### config.mk
export PLATFORM = asap7
export DESIGN_NAME = bus_gen_arbiter
export DESIGN_NICKNAME = d
export VERILOG_FILES = /design/src/rtl/bus_gen_arbiter.sv
export SDC_FILE = /design/constraint.sdc
export NUM_CORES = 1
export LEC_CHECK = 0
export ABC_AREA = 1
export BUFFER_PORTS_ARGS = -buffer_cell BUFx2_ASAP7_75t_R
export CAP_MARGIN = 20
export CORE_MARGIN = 2.5
export CORE_UTILIZATION = 27
export CORNER = BC
export CTS_BUF_LIST = BUFx2_ASAP7_75t_R
export CTS_CLUSTER_SIZE = 20
export DETAILED_ROUTE_END_ITERATION = 10
export PLACE_DENSITY_LB_ADDON = 0.08
export SLEW_MARGIN = 25
export SYNTH_ARGS = -nofsm -noshare
export SYNTH_HDL_FRONTEND = slang
export SYNTH_SLANG_ARGS = --single-unit
### constraint.sdc
# times in ps, capacitances in fF
create_clock -name clk -period 350 [get_ports clk]
set_clock_uncertainty 15 [all_clocks]
set_input_delay 70 -clock clk [delete_from_list [all_inputs] [get_ports clk]]
set_output_delay 70 -clock clk [all_outputs]
set_load 10 [all_outputs]
### src/rtl/bus_gen_arbiter.sv
// bus_gen_arbiter: shared-bus generator with a round-robin arbiter.
// It moves one packet per transfer from a pending source FIFO into the
// destination FIFO(s) named by the packet's top 8-bit ID. Broadcast, self-send
// and out-of-range (dropped) IDs are all handled.
//
// Ports:
//   clk     - system clock, rising edge
//   reset   - synchronous, active-low reset
//   pndng   - per-device "FIFO not empty" flags
//   pop     - one-hot pop strobe to the granted source FIFO
//   D_pop   - head packet of each FIFO, lane i = [i*pckg_sz +: pckg_sz]
//   push    - push strobe(s) to the destination FIFO(s)
//   D_push  - captured bus packet, replicated on every lane
module bus_gen_arbiter #(
  parameter int unsigned pckg_sz   = 16,
  parameter int unsigned drvrs     = 8,
  parameter logic [7:0]  broadcast = 8'hFF
) (
  input  logic                     clk,
  input  logic                     reset,
  input  logic [drvrs-1:0]         pndng,
  output logic [drvrs-1:0]         pop,
  input  logic [drvrs*pckg_sz-1:0] D_pop,
  output logic [drvrs-1:0]         push,
  output logic [drvrs*pckg_sz-1:0] D_push
);

  localparam int unsigned IdxW = (drvrs > 1) ? $clog2(drvrs) : 1;
  localparam int unsigned IdW  = 8;

  typedef enum logic [1:0] {
    IDLE = 2'd0,
    POP  = 2'd1,
    PUSH = 2'd2
  } state_e;

  state_e              state_q, state_d;
  logic [IdxW-1:0]     grant_q, grant_d;
  logic [IdxW-1:0]     last_q, last_d;
  logic [pckg_sz-1:0]  pkt_q, pkt_d;
  logic [drvrs-1:0]    pop_q, pop_d;
  logic [drvrs-1:0]    push_q, push_d;

  logic                found_c;
  logic [IdxW-1:0]     sel_c;
  int unsigned         rr_idx_c;
  logic [drvrs-1:0]    sel_oh_c;
  logic [drvrs-1:0]    grant_oh_c;
  logic [pckg_sz-1:0]  lane_c;
  logic [IdW-1:0]      dest_c;
  logic [drvrs-1:0]    mask_c;

  // Round-robin pick: first pending device after the last one served, wrapping modulo drvrs
  always_comb begin
    found_c  = 1'b0;
    sel_c    = '0;
    rr_idx_c = 0;
    for (int unsigned k = 1; k <= drvrs; k++) begin
      rr_idx_c = (32'(last_q) + k) % drvrs;
      if (!found_c && pndng[IdxW'(rr_idx_c)]) begin
        found_c = 1'b1;
        sel_c   = IdxW'(rr_idx_c);
      end
    end
  end

  // One-hot forms of the new selection and the current grant
  always_comb begin
    sel_oh_c           = '0;
    sel_oh_c[sel_c]    = 1'b1;
    grant_oh_c         = '0;
    grant_oh_c[grant_q] = 1'b1;
  end

  // Head packet of the granted FIFO and its destination field
  always_comb begin
    lane_c = D_pop[32'(grant_q) * pckg_sz +: pckg_sz];
    dest_c = lane_c[pckg_sz-1 -: IdW];
  end

  // Destination mask; broadcast skips the source, out-of-range IDs are dropped
  always_comb begin
    mask_c = '0;
    if (dest_c == broadcast) begin
      mask_c = ~grant_oh_c;
    end else if (32'(dest_c) < drvrs) begin
      mask_c[IdxW'(dest_c)] = 1'b1;
    end
  end

  // Next-state and registered-output logic. Strobes are precomputed one cycle
  // ahead so pop is high throughout POP and push throughout PUSH.
  always_comb begin
    state_d = state_q;
    grant_d = grant_q;
    last_d  = last_q;
    pkt_d   = pkt_q;
    pop_d   = '0;
    push_d  = '0;
    case (state_q)
      IDLE: begin
        if (found_c) begin
          grant_d = sel_c;
          pop_d   = sel_oh_c;
          state_d = POP;
        end
      end
      POP: begin
        // Packet is captured here, so pndng changes during POP have no effect
        last_d  = grant_q;
        pkt_d   = lane_c;
        push_d  = mask_c;
        state_d = PUSH;
      end
      PUSH: begin
        state_d = IDLE;
      end
      default: begin
        state_d = IDLE;
      end
    endcase
  end

  // State register; reset aborts any transfer and discards the captured packet
  always_ff @(posedge clk) begin
    if (!reset) begin
      state_q <= IDLE;
      grant_q <= '0;
      last_q  <= IdxW'(drvrs - 1);
      pkt_q   <= '0;
      pop_q   <= '0;
      push_q  <= '0;
    end else begin
      state_q <= state_d;
      grant_q <= grant_d;
      last_q  <= last_d;
      pkt_q   <= pkt_d;
      pop_q   <= pop_d;
      push_q  <= push_d;
    end
  end

  assign pop    = pop_q;
  assign push   = push_q;
  assign D_push = {drvrs{pkt_q}};

endmodule

### asap7_excerpts/config.mk
# Excerpt of asap7/config.mk
# The design's config.mk overrides what is set with ?=.
export DONT_USE_CELLS          = *x1p*_ASAP7* *xp*_ASAP7*
export DONT_USE_CELLS          += SDF* ICG*
export IO_PLACER_H             ?= M4
export IO_PLACER_V             ?= M5
export PLACE_DENSITY ?= 0.60
export MIN_ROUTING_LAYER       ?= M2
export MIN_CLK_ROUTING_LAYER   ?= M4
export MAX_ROUTING_LAYER       ?= M7
### asap7_excerpts/tech.lef
# Excerpt of asap7/lef/asap7_tech_1x_201209.lef
LAYER M1
  TYPE ROUTING ;
  DIRECTION VERTICAL ;
  PITCH 0.036 ;
  WIDTH 0.018 ;
END M1
LAYER M2
  TYPE ROUTING ;
  DIRECTION HORIZONTAL ;
  WIDTH 0.018 ;
  PITCH 0.045 0.036 ;
END M2
LAYER M3
  TYPE ROUTING ;
  DIRECTION VERTICAL ;
  PITCH 0.036 ;
  WIDTH 0.018 ;
END M3
LAYER M4
  TYPE ROUTING ;
  DIRECTION HORIZONTAL ;
  PITCH 0.048 ;
  WIDTH 0.024 ;
END M4
LAYER M5
  TYPE ROUTING ;
  DIRECTION VERTICAL ;
  PITCH 0.048 ;
  WIDTH 0.024 ;
END M5
LAYER M6
  TYPE ROUTING ;
  DIRECTION HORIZONTAL ;
  PITCH 0.064 ;
  WIDTH 0.032 ;
END M6
LAYER M7
  TYPE ROUTING ;
  DIRECTION VERTICAL ;
  PITCH 0.064 ;
  WIDTH 0.032 ;
  TYPE ROUTING ;
  DIRECTION VERTICAL ;
END M7
# Excerpt of asap7/lef/asap7sc7p5t_28_R_1x_220121a.lef
SITE asap7sc7p5t
  CLASS CORE ;
  SIZE 0.054 BY 0.270 ;
END asap7sc7p5t
### asap7_excerpts/setRC.tcl
# Excerpt of asap7/setRC.tcl
# Resistance in kohm and capacitance in fF, per um of wire. Final timing uses extracted values instead.
set_layer_rc -layer M2 -resistance 4.62311E-02 -capacitance 1.84542E-01
set_layer_rc -layer M3 -resistance 3.63251E-02 -capacitance 1.53955E-01
set_layer_rc -layer M4 -resistance 2.03083E-02 -capacitance 1.89434E-01
set_layer_rc -layer M5 -resistance 1.93005E-02 -capacitance 1.71593E-01
set_layer_rc -layer M6 -resistance 1.18619E-02 -capacitance 1.76146E-01
set_layer_rc -layer M7 -resistance 1.25311E-02 -capacitance 1.47030E-01
set_wire_rc -signal -resistance 3.23151E-02 -capacitance 1.73323E-01
set_wire_rc -clock -resistance 5.13971E-02 -capacitance 1.44549E-01
### asap7_excerpts/cells.lib
/* An excerpt, not the whole library; the values are those that the flow read. Cells: for some kinds
   of gate, the type with the most instances after synthesis of run 1. Some cells of the worst setup
   path after layout of run 1 are included. Delay tables are given for some arcs of that path, cut
   to the rows and columns near its slews and loads. Further tables are examples, with their first
   few index points only. All files have the units and conditions of the first. Everything else is
   left out. */
/* asap7/lib/NLDM/asap7sc7p5t_AO_RVT_FF_nldm_211120.lib.gz */
library (asap7sc7p5t_AO_RVT_FF_nldm_211120) {
  delay_model : table_lookup;
  capacitive_load_unit (1,ff);
  leakage_power_unit : "1pW";
  time_unit : "1ps";
  voltage_unit : "1V";
  nom_temperature : 0;
  nom_voltage : 0.77;
  operating_conditions (PVT_0P77V_0C) {
    process : 1;
    temperature : 0;
    voltage : 0.77;
  }
  lu_table_template (delay_template_7x7_x1) {
    variable_1 : input_net_transition;
    variable_2 : total_output_net_capacitance;
  }
  cell (AOI21x1_ASAP7_75t_R) {
    area : 0.11664;
    pin (Y) {
      direction : output;
      function : "(!A1 * !B) + (!A2 * !B)";
      max_capacitance : 23.04;
      timing () {
        related_pin : "A2";
        timing_sense : negative_unate;
        timing_type : combinational;
        cell_rise (delay_template_7x7_x1) {
          index_1 ("10, 20");
          index_2 ("2.88, 5.76, 11.52");
          values ( \
            "14.3608, 21.6687, 36.3202", \
            "16.7629, 24.143, 38.7732" \
          );
        }
      }
    }
    pin (A1) {
      direction : input;
      capacitance : 1.23979;
    }
    pin (A2) {
      direction : input;
      capacitance : 1.08977;
    }
    pin (B) {
      direction : input;
      capacitance : 1.24162;
    }
  }
}
/* asap7/lib/NLDM/asap7sc7p5t_INVBUF_RVT_FF_nldm_220122.lib.gz */
library (asap7sc7p5t_INVBUF_RVT_FF_nldm_211120) {
  lu_table_template (delay_template_7x7_x1) {
    variable_1 : input_net_transition;
    variable_2 : total_output_net_capacitance;
  }
  power_lut_template (power_template_7x7_x1) {
    variable_1 : input_transition_time;
    variable_2 : total_output_net_capacitance;
  }
  cell (BUFx2_ASAP7_75t_R) {
    area : 0.0729;
    leakage_power () {
      value : 86.9786;
    }
    pin (Y) {
      direction : output;
      function : "A";
      max_capacitance : 92.16;
      internal_power () {
        related_pin : "A";
        rise_power (power_template_7x7_x1) {
          index_1 ("5, 10, 20");
          index_2 ("1.44, 2.88, 5.76");
          values ( \
            "0.225307, 0.235589, 0.246502", \
            "0.218563, 0.227516, 0.237905", \
            "0.212837, 0.219092, 0.224657" \
          );
        }
      }
    }
    pin (A) {
      direction : input;
      capacitance : 0.577042;
    }
  }
  cell (INVx1_ASAP7_75t_R) {
    area : 0.04374;
    leakage_power () {
      value : 32.6162;
    }
    pin (Y) {
      direction : output;
      function : "!A";
      max_capacitance : 46.08;
      timing () {
        related_pin : "A";
        timing_sense : negative_unate;
        timing_type : combinational;
        cell_fall (delay_template_7x7_x1) {
          index_1 ("20, 40");
          index_2 ("2.88, 5.76");
          values ( \
            "14.3589, 21.2492", \
            "18.6943, 27.2499" \
          );
        }
      }
    }
    pin (A) {
      direction : input;
      capacitance : 0.683716;
    }
  }
}
/* asap7/lib/NLDM/asap7sc7p5t_OA_RVT_FF_nldm_211120.lib.gz */
library (asap7sc7p5t_OA_RVT_FF_nldm_211120) {
  lu_table_template (delay_template_7x7_x1) {
    variable_1 : input_net_transition;
    variable_2 : total_output_net_capacitance;
  }
  cell (OAI21x1_ASAP7_75t_R) {
    area : 0.11664;
    pin (Y) {
      direction : output;
      function : "(!A1 * !A2) + (!B)";
      max_capacitance : 46.08;
      timing () {
        related_pin : "A1";
        timing_sense : negative_unate;
        timing_type : combinational;
        cell_rise (delay_template_7x7_x1) {
          index_1 ("20, 40");
          index_2 ("0.72, 1.44, 2.88, 5.76");
          values ( \
            "11.6419, 13.9745, 17.9575, 25.3339", \
            "15.0582, 18.0923, 23.2044, 31.831" \
          );
        }
      }
    }
    pin (A1) {
      direction : input;
      capacitance : 1.23921;
    }
    pin (A2) {
      direction : input;
      capacitance : 1.07892;
    }
    pin (B) {
      direction : input;
      capacitance : 1.37889;
    }
  }
}
/* asap7/lib/NLDM/asap7sc7p5t_SIMPLE_RVT_FF_nldm_211120.lib.gz */
library (asap7sc7p5t_SIMPLE_RVT_FF_nldm_250407) {
  lu_table_template (delay_template_7x7) {
    variable_1 : input_net_transition;
    variable_2 : total_output_net_capacitance;
  }
  power_lut_template (power_template_7x7) {
    variable_1 : input_transition_time;
    variable_2 : total_output_net_capacitance;
  }
  cell (NAND2x1_ASAP7_75t_R) {
    area : 0.08748;
    cell_leakage_power : 73.0228;
    leakage_power () {
      value : 73.0228;
    }
    pin (Y) {
      direction : output;
      function : "(!A) + (!B)";
      max_capacitance : 46.08;
      timing () {
        related_pin : "A";
        timing_sense : negative_unate;
        timing_type : combinational;
        cell_fall (delay_template_7x7) {
          index_1 ("10, 20, 40");
          index_2 ("1.44, 2.88");
          values ( \
            "8.19198, 11.166", \
            "9.55224, 12.9468", \
            "11.3913, 15.4823" \
          );
        }
      }
      internal_power () {
        related_pin : "B";
        rise_power (power_template_7x7) {
          index_1 ("5, 10, 20");
          index_2 ("0.72, 1.44");
          values ( \
            "0.258992, 0.283162", \
            "0.236216, 0.257186", \
            "0.228164, 0.240709" \
          );
        }
      }
    }
    pin (A) {
      direction : input;
      capacitance : 1.07898;
    }
    pin (B) {
      direction : input;
      capacitance : 1.08055;
    }
  }
  cell (NOR2x1_ASAP7_75t_R) {
    area : 0.08748;
    cell_leakage_power : 45.8729;
    leakage_power () {
      value : 45.8729;
    }
    pin (Y) {
      direction : output;
      function : "(!A * !B)";
      max_capacitance : 46.08;
      timing () {
        related_pin : "B";
        timing_sense : negative_unate;
        timing_type : combinational;
        cell_fall (delay_template_7x7) {
          index_1 ("20, 40");
          index_2 ("0.72, 1.44");
          values ( \
            "8.81029, 11.4265", \
            "11.1162, 14.5169" \
          );
        }
      }
    }
    pin (A) {
      direction : input;
      capacitance : 1.08944;
    }
    pin (B) {
      direction : input;
      capacitance : 1.10419;
    }
  }
  cell (XOR2x2_ASAP7_75t_R) {
    area : 0.16038;
    pin (Y) {
      direction : output;
      function : "(A * !B) + (!A * B)";
      max_capacitance : 92.16;
      timing () {
        related_pin : "B";
        timing_sense : non_unate;
        timing_type : combinational;
        cell_rise (delay_template_7x7) {
          index_1 ("40, 80, 160");
          index_2 ("5.76, 11.52, 23.04");
          values ( \
            "39.8584, 47.8967, 63.2699", \
            "46.3264, 54.3679, 69.7531", \
            "55.8866, 63.9474, 79.327" \
          );
        }
      }
    }
    pin (A) {
      direction : input;
      capacitance : 0.995826;
    }
    pin (B) {
      direction : input;
      capacitance : 1.08174;
    }
  }
}
/* asap7/lib/NLDM/asap7sc7p5t_SEQ_RVT_FF_nldm_220123.lib */
library (asap7sc7p5t_SEQ_RVT_FF_nldm_220123) {
  lu_table_template (delay_template_7x7) {
    variable_1 : input_net_transition;
    variable_2 : total_output_net_capacitance;
  }
  cell (DFFHQNx1_ASAP7_75t_R) {
    area : 0.2916;
    pin (QN) {
      direction : output;
      function : "IQN";
      max_capacitance : 46.08;
      timing () {
        related_pin : "CLK";
        timing_sense : non_unate;
        timing_type : rising_edge;
        cell_rise (delay_template_7x7) {
          index_1 ("20, 40");
          index_2 ("5.76, 11.52, 23.04");
          values ( \
            "55.7888, 71.7458, 102.15", \
            "59.4977, 75.4545, 105.863" \
          );
        }
      }
    }
    pin (CLK) {
      direction : input;
      capacitance : 0.52201;
    }
    pin (D) {
      direction : input;
      capacitance : 0.62135;
    }
    ff (IQN,IQNN) {
      clocked_on : "CLK";
      next_state : "!D";
    }
  }
}
==> Word level (Yosys, flattened, before mapping) <==
Index checks and enable logic that the tools add are counted.
{ "op_classes": {"n_eq_ne": 3, "n_mux": 42, "addsub": 8, "n_reduce_logical": 21, "n_bitwise": 1, "n_lt_le_gt_ge": 15, "shifts": 1} }
{ "op_table": {"columns": ["cell", "count"], "rows": [
  ["$shiftx 128x8->16", 1],
  ["$lt 3x4->1 const B", 11],
  ["$bmux 1 s3", 8],
  ["$mux 3", 8],
  ["$mux 1", 19],
  ["$mux 8", 2],
  ["$add 3x3->3 const B", 4],
  ["$logic_and 1x1->1", 10],
  ["$demux 1 s3", 3],
  ["$ge 3x1->1 const B", 3],
  ["$eq 8x8->1 const B", 1],
  ["$lt 8x4->1 const B", 1],
  ["$not 8->8", 1],
  ["$logic_not 1->1", 7],
  ["$add 3x1->3 const B", 2],
  ["$add 3x2->3 const B", 2],
  ["$pmux 2 s2", 1],
  ["$reduce_and 2->1", 2],
  ["$reduce_and 3->1", 1],
  ["$eq 2x1->1 const B", 1],
  ["$logic_not 2->1", 1],
  ["$mux 2", 1],
  ["$ne 2x2->1 const B", 1]
]} }
{ "totals": {"elab_cells": 97, "inputBits": 138, "ff_bits": 40} }

==> Depth between registers and ports, before layout <==
Gate-level depths: netlist of run 1.
{ "depth": {"word_depth": 29, "mapped_depth": 17, "ltp_nobuf": 16} }

==> Least setup slack after synthesis of run 1 <==
Ideal clock, no wire load.
{ "synth_path": {"kind": "input to register", "from": "input pndng[4]", "to": "register pop_q[3] (netlist: pop[3])", "path_buffers": 0, "arrival_ps": 295.4, "stages": 14, "setup_slack_ps": 28.1, "cell_sequence": "INVx1 NAND2x1 NAND2x1 AND2x2 NOR2x1 NAND2x1 NAND2x1 NOR3x2 NAND3x2 NOR3x1 NAND2x1 INVx1 OAI21x1 NOR2x1"} }
{ "synth_between": {"elab_chain_cells": 28, "elab_cells_between_ends": 52} }
{ "synth_lines": {"columns": ["element", "line_no", "rtl"], "rows": [
  ["start: declaration", "21", "input logic [drvrs-1:0] pndng,"],
  ["$bmux 1 s3", "60", "if (!found_c && pndng[IdxW'(rr_idx_c)]) begin"],
  ["$mux 1 (not written as such)", "60", null],
  ["$mux 1", "60", null],
  ["$logic_not 1->1", "60", null],
  ["$logic_and 1x1->1", "60", null],
  ["$mux 1", "60", null],
  ["$logic_not 1->1", "60", null],
  ["$logic_and 1x1->1", "60", null],
  ["[12 not listed]", null, null],
  ["$mux 1", "60", null],
  ["$logic_not 1->1", "60", null],
  ["$logic_and 1x1->1", "60", null],
  ["$mux 3", "60", null],
  ["$lt 3x4->1 (not written as such) or $ge 3x1->1 (tied branches)", "70", "sel_oh_c[sel_c] = 1'b1;"],
  ["$logic_and 1x1->1 (not written as such)", "70", null],
  ["$mux 1 (not written as such)", "70", null],
  ["$demux 1 s3", "70", null],
  ["end signal: assignment", "138", "pop_q <= pop_d;"],
  ["end: declaration", "41", "logic [drvrs-1:0] pop_q, pop_d;"]
]} }
Parallel ways exist; a longest one is shown, timed or not. The select of a mux whose other input is x is not followed.
A chain may end at the register's enable or synchronous reset.

==> Final worst setup path of run 1 <==
{ "layout_path": {"from": "register last_q[1]", "to": "register pop_q[7] (netlist: pop[7])"} }
{ "layout_between": {"elab_chain_cells": 29, "elab_cells_between_ends": 60} }
{ "layout_lines": {"columns": ["element", "line_no", "rtl"], "rows": [
  ["start: declaration", "39", "logic [IdxW-1:0] last_q, last_d;"],
  ["start signal: assignment", "129", "last_q <= IdxW'(drvrs - 1);"],
  ["start signal: assignment", "136", "last_q <= last_d;"],
  ["$add 3x1->3", "59", "rr_idx_c = (32'(last_q) + k) % drvrs;"],
  ["$bmux 1 s3", "60", null],
  ["$mux 1 (not written as such)", "60", null],
  ["$mux 1", "60", null],
  ["$logic_not 1->1", "60", null],
  ["$logic_and 1x1->1", "60", null],
  ["$mux 1", "60", null],
  ["$logic_not 1->1", "60", null],
  ["[13 not listed]", null, null],
  ["$mux 1", "60", null],
  ["$logic_not 1->1", "60", null],
  ["$logic_and 1x1->1", "60", null],
  ["$mux 3", "60", null],
  ["$lt 3x4->1 (not written as such) or $ge 3x1->1 (tied branches)", "70", null],
  ["$logic_and 1x1->1 (not written as such)", "70", null],
  ["$mux 1 (not written as such)", "70", null],
  ["$demux 1 s3", "70", null]
]} }
Parallel ways exist; a longest one is shown, timed or not. The select of a mux whose other input is x is not followed.

==> Use of the excerpt's cells after synthesis of run 1 <==
{ "synth_cell_usage": {"columns": ["cell_type", "count", "area_um2"], "rows": [
  ["BUFx2", 132, 9.623],
  ["NAND2x1", 82, 7.173],
  ["INVx1", 71, 3.106],
  ["NOR2x1", 46, 4.024],
  ["DFFHQNx1", 40, 11.664],
  ["AOI21x1", 31, 3.616],
  ["OAI21x1", 24, 2.799],
  ["XOR2x2", 4, 0.642],
  ["other types (30)", 193, 23.211],
  ["total", 623, 65.858]
]} }

==> Worst setup path after layout of run 1, arc by arc <==
Extracted parasitics: loads include the wires, and delays are computed at the effective capacitance, not at the whole load.
{ "layout_path_start": {"kind": "register to register", "launch_clk_at_ps": 40.9} }
{ "layout_path_arcs": {"columns": ["cell_type", "arc", "edges", "input_wire_delay_ps", "input_transition_ps", "fanout", "output_load_fF", "arc_delay_ps", "t_out_ps"], "rows": [
  ["DFFHQNx1", "CLK->QN", "rise->rise", 0.0, 29.1, 8, 8.88, 65.1, 106.0],
  ["XOR2x2", "B->Y", "rise->rise", 1.9, 63.1, 7, 8.66, 47.0, 155.0],
  ["NAND2x1", "A->Y", "rise->fall", 1.2, 32.3, 2, 1.86, 11.8, 167.9],
  ["AOI21x1", "A2->Y", "fall->rise", 0.1, 15.6, 2, 3.59, 17.4, 185.5],
  ["NOR2x2", "B->Y", "rise->fall", 0.3, 27.3, 6, 8.28, 20.1, 205.8],
  ["NAND2x2", "B->Y", "fall->rise", 1.0, 28.4, 4, 6.81, 21.0, 227.9],
  ["NOR3x2", "A->Y", "rise->fall", 0.7, 27.9, 6, 8.35, 21.9, 250.4],
  ["NAND3x2", "A->Y", "fall->rise", 0.5, 30.8, 4, 6.52, 22.6, 273.6],
  ["NOR3x1", "A->Y", "rise->fall", 0.5, 31.3, 2, 2.23, 17.0, 291.0],
  ["NAND2x1", "B->Y", "fall->rise", 0.1, 22.3, 3, 3.65, 19.9, 311.0],
  ["INVx1", "A->Y", "rise->fall", 0.2, 27.8, 3, 3.66, 18.0, 329.2],
  ["OAI21x1", "A1->Y", "fall->rise", 0.1, 24.3, 2, 2.34, 17.4, 346.8],
  ["NOR2x1", "B->Y", "rise->fall", 0.1, 22.4, 1, 0.70, 9.0, 355.9]
]} }
{ "layout_path_end": {"arrival_ps": 356.0, "t_required_ps": 374.4, "setup_slack_ps": 18.4} }

==> impl_metrics.ini, run 1 <==
[clocking]
clk_latency_ps = 41
cts_buffer_depth = 2
cts.htree.levels = 2
clock-sinks = 40
clk_pin_slew_ps = 29
cts_made_buffers = 5
cts_tree = built
cts-root-buf = BUFx2
cts_setup_buffers = 0

[timing]
tns_ps = 0
worst_pin_slew_ps = 95.3
clock.fmax_ghz = 3.02
slew_violations = 0
hold_viol = 0
finalCritPeriodShare_pct = 94.7
timing.final.ws_setup_ps = 18.4
layout_min_cycle_time_ps = 332
max-slew-margin-rel_pct = 70.2
setup_viol_count_final = 0
rsz0062_at_grt = no

[layout]
nNetsFinal = 929
final_util_pct = 33.9
fillers = 1264
area_growth_pct = 23.4
drive_above_1_share_pct = 48.0
n_antenna_cell = 0

[setup_path]
cpPeakStageDelay_ps = 65
critical_path.cell_chain = XOR2x2 > NAND2x1 > AOI21x1 > NOR2x2 > NAND2x2 > NOR3x2 > NAND3x2 > NOR3x1 > NAND2x1 > INVx1 > OAI21x1 > NOR2x1
critPathTopFamily = simple AND/OR/NAND/NOR gates
ff2ff_setup_slack_ps = 18
cp_data_arrival_time_ps = 356
worst_r2r_path_depth = 12
criticalPathCategory = reg2reg
reg2reg_to = pop[7]
cp-end-kind = flip-flop
crit_path_max_fanout = 8
path_common_cell = NAND2x1
r2r-start = last_q[1]
startpoint = last_q[1]
crit_cells = 12
start_kind = flip-flop
required_ps = 374
crit_slowest_cell = DFFHQNx1
cp_num_buf_inv = 1

[floorplanning]
rows = 57
core-area_um2 = 239
die_h_um = 20.6
io_pins = 282
dieArea_um2 = 425
dieWidth_um = 20.6
start_util_pct = 27.5

[power_and_ir_drop]
power_mw = 1.58
p_int_mw = 0.607
power_frac_comb_pct = 79.9
pwr-share-seq_pct = 14.8
p_leak_nw = 50.1
power.density_nw_per_um2 = 19500
vdd_drop_max_uv = 4690
p_switching_mw = 0.974
p_clk_share_pct = 5.3
switching_share_pct = 61.6

[logic_synthesis]
syn-instance-count = 623
yosys_register_bits = 40
synthFlopType = DFFHQNx1
synth_async_sr_flop_share_pct = 0
ys_types = 38
syn-num-nets = 761
syn_area_um2 = 65.9
synth_warnings = 1
yosysSeqAreaShare_pct = 17.7
syn_avg_cell_area_um2 = 0.106

[hold_path]
worstHoldStart = pkt_q[6]
worstHoldEndpoint = pkt_q[6]
min_path_cells = 1
holdCritPathClass = reg2reg

[route]
routed_via_density = 6.44
vias = 5838
ant_nets = 0
m2_length_um = 933
firstDrtPassIters = 4
drt-total-wl_um = 2610
wl_per_cell_um = 2.88
wl_m4_um = 394
dr.first_iter.drc_count = 54
dr_wl_m3_um = 1030
drc = 0

[placed_design]
place.gp.congestion = 0.562
pre_cts_ws_ps = 2.13
port_buffers = 281
hpwl_um = 2250

[grt]
grt_max_degree = 18
grt_first_pass_wirelength_um = 3720
grt_pass1_vias = 5706
overflow = 0
grtUsageTotal_pct = 7.14

[status]
outcome = completed

[job]
cap_violations = 0
==> area by class of cell <==
| class | count | area, um^2 | area share, % |
|---|---|---|---|
| flip-flops and latches | 40 | 11.7 | 14.4 |
| clock inverters | 3 | 0.175 | 0.215 |
| multi-input cells | 371 | 40.3 | 49.6 |
| inverters | 74 | 3.30 | 4.06 |
| repair buffers | 299 | 22.1 | 27.2 |
| well taps | 114 | 3.32 | 4.09 |
| clock buffers | 5 | 0.365 | 0.449 |
==> registers in the layout, indices dropped and copies added (netlist names) <==
register  cells
pkt_q        16
pop           8
push          8
grant_q       3
last_q        3
state_q       2
==> per-stage QoR <==
stage	instance area [um^2]	cells	hold slack [ps]
floorplan	65.9	623	25.8
global placement	80.7	898	30.5
detailed placement	80.7	898	29.4
CTS	81.2	906	28.9
global route	81.3	906	29.8
finish	81.3	906	30.4
==> power groups by stage <==
stage	Combinational (mW)	Clock [mW]	Sequential, mW
after floorplan	1.11	0	0.237
after global placement	1.27	0	0.241
after detailed placement	1.27	0	0.241
after CTS	1.27	0.0855	0.234
after global routing	1.32	0.0902	0.236
final	1.26	0.0833	0.234
==> cell usage after synthesis, types with 3 or more instances <==
library cell	count	area, um^2
NOR2x1	46	4.02
AOI21x1	31	3.62
AND4x1	3	0.306
DFFHQNx1	40	11.7
NAND2x2	5	0.729
INVx1	71	3.11
OR2x2	7	0.612
OAI21x1	24	2.80
AO22x1	21	2.76
OA21x2	22	2.25
AOI22x1	3	0.437
BUFx2	132	9.62
XOR2x2	4	0.642
AO21x1	20	1.75
AO32x1	12	1.40
NOR2x2	4	0.583
NAND3x1	16	2.57
AND2x2	19	1.66
NOR3x1	6	0.962
AND3x1	15	1.31
NAND2x1	82	7.17
OA211x2	4	0.467
AOI221x1	7	1.43
OR4x1	7	0.714
OR5x1	3	0.350
==> layer usage <==
| layer | part of all wire, % | track usage [%] |
|---|---|---|
| M2 | 36 | 14.1 |
| M3 | 40 | 12.2 |
| M4 | 15 | 5.12 |
| M5 | 9.5 | 4.12 |
| M6 | 0 | 0 |
| M7 | 0 | 0 |
==> cell families after synthesis <==
group,Yosys count,synth area share [%]
simple gates,218,33.3
buf+inv,212,21.2
compound gates,147,26.4
flops,40,17.7
xor+xnor,6,1.46
==> cell usage in the layout (no fill, tap or decap), types with 20 or more instances in the layout <==
master    instances
NAND2x1          81
NOR2x1           46
AO22x1           21
BUFx2           286
DFFHQNx1         40
OAI21x1          24
AO21x1           20
AOI21x1          31
OA21x2           22
INVx1            71
==> worst max path at each step <==
stage	slack, ps	end
2_1_floorplan	28	pop[3]
4_1_cts	13	pop[7]
3_5_place_dp	2	pop[7]
5_1_grt	3	pop[3]
3_3_place_gp	4	pop[3]
6_report	18	pop[7]
==> worst register-to-register path, stage delays in order, from the launching register on <==
cell      delay, ps
DFFHQNx1         65
XOR2x2           49
NAND2x1          13
AOI21x1          18
NOR2x2           20
NAND2x2          22
NOR3x2           23
NAND3x2          23
NOR3x1           17
NAND2x1          20
INVx1            18
OAI21x1          18
NOR2x1            9
==> what timing repair did <==
action                                  in CTS  in global routing
hold buffers                                 0                  0
endpoints found under the setup margin       0                  4
gates resized for setup                      0                  1
No activity file was read; power rests on OpenSTA's default activity.
==> inputs of run 2 (changes only) <==
==> constraint.sdc (replaced) <==
# times in ps, capacitances in fF
create_clock -name clk -period 350 [get_ports clk]
set_clock_uncertainty 15 [all_clocks]
set_input_delay 17.5 -clock clk [delete_from_list [all_inputs] [get_ports clk]]
set_output_delay 17.5 -clock clk [all_outputs]
set_load 10 [all_outputs]
==> run 2 against run 1 <==
  * Total power up 1.7%
  * Die area unchanged
  * Combinational power about the same
  * Hold slack worse by 28 ps
  * Clock power up 4.1%
  * Routed wire length up 0.46%
  * Sequential cell count unchanged
  * Global-route usage about the same
==> impl_metrics.ini, run 2 (same netlist as run 1, synthesis figures left out) <==
[timing]
holdWs_ps = 1.95
setup_viol_count_final = 0
max-slew-margin-rel_pct = 66.3
hold_viol = 0
worst_pin_slew_ps = 108
rsz0062_at_grt = no
finalCritPeriodShare_pct = 95.7
clock.fmax_ghz = 2.99
tns_ps = 0
layout_min_cycle_time_ps = 335
slew_violations = 0

[placed_design]
hpwl_um = 2240
port_buffers = 281
post_dp_cell_area_um2 = 80.5
place.gp.congestion = 0.570

[clocking]
clock-sinks = 40
cts-root-buf = BUFx2
cts_tree = built
cts.htree.levels = 2
clk_latency_ps = 42
clk_pin_slew_ps = 30
cts_buffer_depth = 2
cts_made_buffers = 5

[floorplanning]
dieWidth_um = 20.6
die_h_um = 20.6
dieArea_um2 = 425
io_pins = 282
rows = 57
start_util_pct = 27.5
core-area_um2 = 239

[route]
vias = 5980
routed_via_density = 6.35
drc = 0
ant_nets = 0
dr.first_iter.drc_count = 110
firstDrtPassIters = 3
wl_per_cell_um = 2.78
drt-total-wl_um = 2620

[layout]
fin_area_um2 = 83.9
layout_common_cells = 317 x BUFx2, 82 x NAND2x1, 71 x INVx1
area_growth_pct = 27.4
final_util_pct = 35.0
n_antenna_cell = 0
final_common_cell = BUFx2
regMostFlops = pkt_q
fillers = 1283
drive_above_1_share_pct = 50.1
nNetsFinal = 964
largest_reg_flops = 16

[setup_path]
critical_path.cell_chain = BUFx6f > BUFx4f > NAND2x1 > NAND2x1 > NAND2x2 > AOI21x1 > NOR2x2 > NAND2x2 > BUFx3 > NOR2x1 > INVx1 > OAI21x1 > NOR2x1 > NAND2x1 > NOR2x1 > NAND2x1 > NOR2x1 > AOI21x1
required_ps = 366
criticalPathCategory = reg2reg
crit_slowest_cell = DFFHQNx1
cpPeakStageDelay_ps = 42
cp_num_buf_inv = 4
start_kind = flip-flop
crit_path_max_fanout = 14
critPathTopFamily = simple AND/OR/NAND/NOR gates
cp-end-kind = flip-flop
cp_data_arrival_time_ps = 351

[grt]
grt_pass1_vias = 5862
grtUsageTotal_pct = 7.09
grt_first_pass_wirelength_um = 3750
overflow = 0
grt_max_degree = 18

[hold_path]
holdCritPathClass = in2reg

[job]
cap_violations = 0

[status]
outcome = completed

[power_and_ir_drop]
p_leak_nw = 52.3
vdd_drop_max_uv = 4540
power.density_nw_per_um2 = 19200
-- run 2: cell types whose count changed in the layout (fill, tap and decap cells not counted), sizes merged --
cell and change:
BUF +36, INV -1
-- run 2: where the power goes --
part           internal [mW]  switching [mW]
clock network         0.0256          0.0611
registers              0.217          0.0163
logic                  0.386           0.901
-- run 2: layout make-up --
| class | count | area, um^2 | area share (%) |
|---|---|---|---|
| flip-flops and latches | 40 | 11.7 | 13.9 |
| inverters | 74 | 3.30 | 3.93 |
| well taps | 114 | 3.32 | 3.96 |
| clock buffers | 6 | 0.437 | 0.521 |
| repair buffers | 334 | 24.8 | 29.5 |
| clock inverters | 2 | 0.131 | 0.156 |
| multi-input cells | 371 | 40.3 | 48.0 |
-- run 2: what timing repair did --
item / in CTS / in global routing
hold buffers: 30 / 0
setup endpoints to repair: 0 / 5
endpoints found under the hold margin: 12 / 0
setup buffers: 0 / 7
resized for setup: 0 / 1
-- run 2: tightest hold or removal path: cells and delay by family --
family	cells	cell delay [ps]
compound gates	2	31
buf+inv	1	11
simple gates	1	10
-- run 2: path summary, 6_finish.rpt --
kind	start	endpoint	slack, ps	depth (start not counted)
max	last_q[0]	grant_q[1]	15	18
min	D_pop[60]	pkt_q[12]	2	4
max reg2reg	last_q[0]	grant_q[1]	15	18
min reg2reg	state_q[0]	state_q[1]	39	2
-- run 2: per-stage QoR --
step           power (mW)  std cells  worst slack [ps]
2_1_floorplan        1.35        623              34.9
3_3_place_gp         1.51        896              10.1
3_5_place_dp         1.51        896              6.05
4_1_cts              1.61        934              8.56
5_1_grt              1.67        941             0.455
6_report             1.61        941              15.1
-- run 2: routing by layer --
layer	routed length [um]	GRT usage, %
M7	0	0
M6	0	0
M5	224	3.76
M4	385	4.94
M3	1060	12.3
M2	945	14.2
==> inputs of run 3 (changes only) <==
- ABC_AREA: 1 -> not set
- clock period: 350 -> 315 ps (I/O delays scaled with it)
==> run 3 against run 2 <==
  * Clock power increased by 23%
  * Die area is 7.4% lower
  * Global-route usage rose by 0.64 points
  * Critical path depth shrank 9
  * Fmax grew 9.7%
  * Cell count decreased by 10%
  * Setup slack got worse by 5.4 ps
  * Synthesized area fell by 9.7%
  * Utilization grew 0.47 points
  * Sequential cell count unchanged
  * Combinational power rose by 9%
==> impl_metrics.ini, run 3 <==
[layout]
fin_area_um2 = 76.6
regMostFlops = pkt_q
layout_common_cells = 308 x BUFx2, 55 x INVx1, 40 x DFFHQNx1
n_antenna_cell = 0
drive_above_1_share_pct = 60.7
area_growth_pct = 28.9
multi_input_area_um2 = 34.4
seq_area_um2 = 11.7
fillers = 1175
final_common_cell = BUFx2
largest_reg_flops = 16
nNetsFinal = 872

[clocking]
clk_latency_ps = 43
cts-root-buf = BUFx2
cts_tree = built
cts_buffer_depth = 2
clock-sinks = 40
cts_setup_buffers = 0
cts_made_buffers = 5
cts.htree.levels = 2
cts_hold_buf = 22
clk_pin_slew_ps = 31
cts_resized = 0

[setup_path]
worst_r2r_path_depth = 9
cp-end-kind = flip-flop
crit_path_max_fanout = 19
criticalPathCategory = reg2reg
ff2ff_setup_slack_ps = 10
start_kind = flip-flop
cp_data_arrival_time_ps = 333
reg2reg_to = pop[3]
required_ps = 343
r2r-start = last_q[1]

[logic_synthesis]
syn_avg_cell_area_um2 = 0.110
synthMostInstantiatedCell = BUFx2
synth.top_cells.by_count = 134 x BUFx2, 55 x INVx1, 40 x DFFHQNx1
synth_warnings = 1
syn-instance-count = 540
syn_area_um2 = 59.4
synthFlopType = DFFHQNx1
synth_top_area_cell = DFFHQNx1
yosysSeqAreaShare_pct = 19.6
yosysTopAreaCellShare_pct = 19.6
ys_types = 43
synthTopCellsByArea = DFFHQNx1 20%, BUFx2 16%, AND2x2 5.7%
syn-num-nets = 678
yosys_register_bits = 40
synth_async_sr_flop_share_pct = 0

[power_and_ir_drop]
vdd_drop_max_uv = 4410
power.density_nw_per_um2 = 23200
p_leak_nw = 48.4

[floorplanning]
io_pins = 282
start_util_pct = 27.6
dieArea_um2 = 394
rows = 54
core-area_um2 = 216
die_h_um = 19.8
dieWidth_um = 19.8

[grt]
grt_first_pass_wirelength_um = 3670
grt_max_degree = 22
grtUsageTotal_pct = 7.73
grt_pass1_vias = 5534
overflow = 0

[status]
outcome = completed

[timing]
hold_viol = 0
worst_pin_slew_ps = 112
tns_ps = 0
clock.fmax_ghz = 3.28
rsz0062_at_grt = no
max-slew-margin-rel_pct = 65.1
setup_viol_count_final = 0
finalCritPeriodShare_pct = 96.9
slew_violations = 0
layout_min_cycle_time_ps = 305

[route]
ant_nets = 0
drc = 0
dr.first_iter.drc_count = 142
m2_length_um = 943
drt-total-wl_um = 2700
dr_wl_m3_um = 1140
wl_m4_um = 326
wl_per_cell_um = 3.20
routed_via_density = 7.13
firstDrtPassIters = 4
vias = 6009

[hold_path]
holdCritPathClass = in2reg
worstHoldEndpoint = pkt_q[15]
worstHoldStart = D_pop[63]
min_path_cells = 4

[placed_design]
place.gp.congestion = 0.583
hpwl_um = 2300
post_dp_cell_area_um2 = 74.4
port_buffers = 281

[job]
cap_violations = 0
==> run 3: cell count changes in the layout (fill, tap and decap cells not counted), moves of 15 or more <==
cell	before	now
NAND2x1	82	26
OAI21x1	24	3
NOR2x1	46	7
AO32x1	12	27
AND2x2	19	39
AOI21x1	31	0
INVx1	71	55
OA211x2	4	26
==> run 3: through the flow <==
step	cells	setup slack, ps	util (%)	total power, mW	hold WS (ps)
floorplan	540	21.0	-	1.46	11.7
global placement	813	13.3	34.5	1.66	33.8
finish	843	9.70	35.5	1.78	0.750
global route	843	0.844	35.5	1.84	0.794
CTS	843	12.3	35.5	1.79	0.245
detailed placement	813	10.1	34.5	1.66	34.0
==> run 3: how the worst max path moves through the flow <==
stage | startpoint | end | slack, ps
2_1_floorplan | last_q[1] | pop[3] | 21
3_3_place_gp | last_q[1] | pop[7] | 13
3_5_place_dp | last_q[1] | pop[3] | 10
4_1_cts | last_q[1] | pop[3] | 12
5_1_grt | last_q[1] | pop[7] | 0.8
6_report | last_q[1] | pop[3] | 10
==> run 3: power breakdown <==
group	total, mW	switching [mW]	internal (mW)	leakage, nW
registers	0.262	0.0183	0.244	6.43
clock network	0.107	0.0778	0.0295	0.429
logic	1.41	0.913	0.496	41.5
==> run 3: cell families after synthesis <==
group | count (synthesis) | synth area share (%)
buffers and inverters | 197 | 22.6
AO/OA/AOI/OAI | 158 | 33.4
AND/OR/NAND/NOR | 141 | 23.4
flip-flops | 40 | 19.6
XOR/XNOR | 4 | 1.08
==> run 3: cell type report <==
class | instances | share of cell area, %
Multi-Input combinational cell | 303 | 44.9
Timing Repair Buffer | 328 | 31.8
Sequential cell | 40 | 15.2
Tap cell | 108 | 4.11
Inverter | 56 | 3.22
Clock buffer | 5 | 0.476
Clock inverter | 3 | 0.362
==> run 3: layer usage <==
| metal | GRT usage (%) | vias up | share of wire (%) |
|---|---|---|---|
| M3 | 14.6 | 508 | 42 |
| M2 | 15.2 | 3107 | 35 |
| M6 | 0 | 0 | 0 |
| M5 | 4.57 | 0 | 11 |
| M7 | 0 | - | 0 |
| M4 | 3.70 | 168 | 12 |
| M1 | - | 2226 | - |
==> run 3: critical path: stages, from the launching register on <==
cell	delay [ps]
DFFHQNx1	47
BUFx6f	22
INVx2	18
AO21x2	28
AOI22x1	20
AND4x2	35
AND5x2	35
NOR3x2	14
OA211x2	34
OA211x2	29
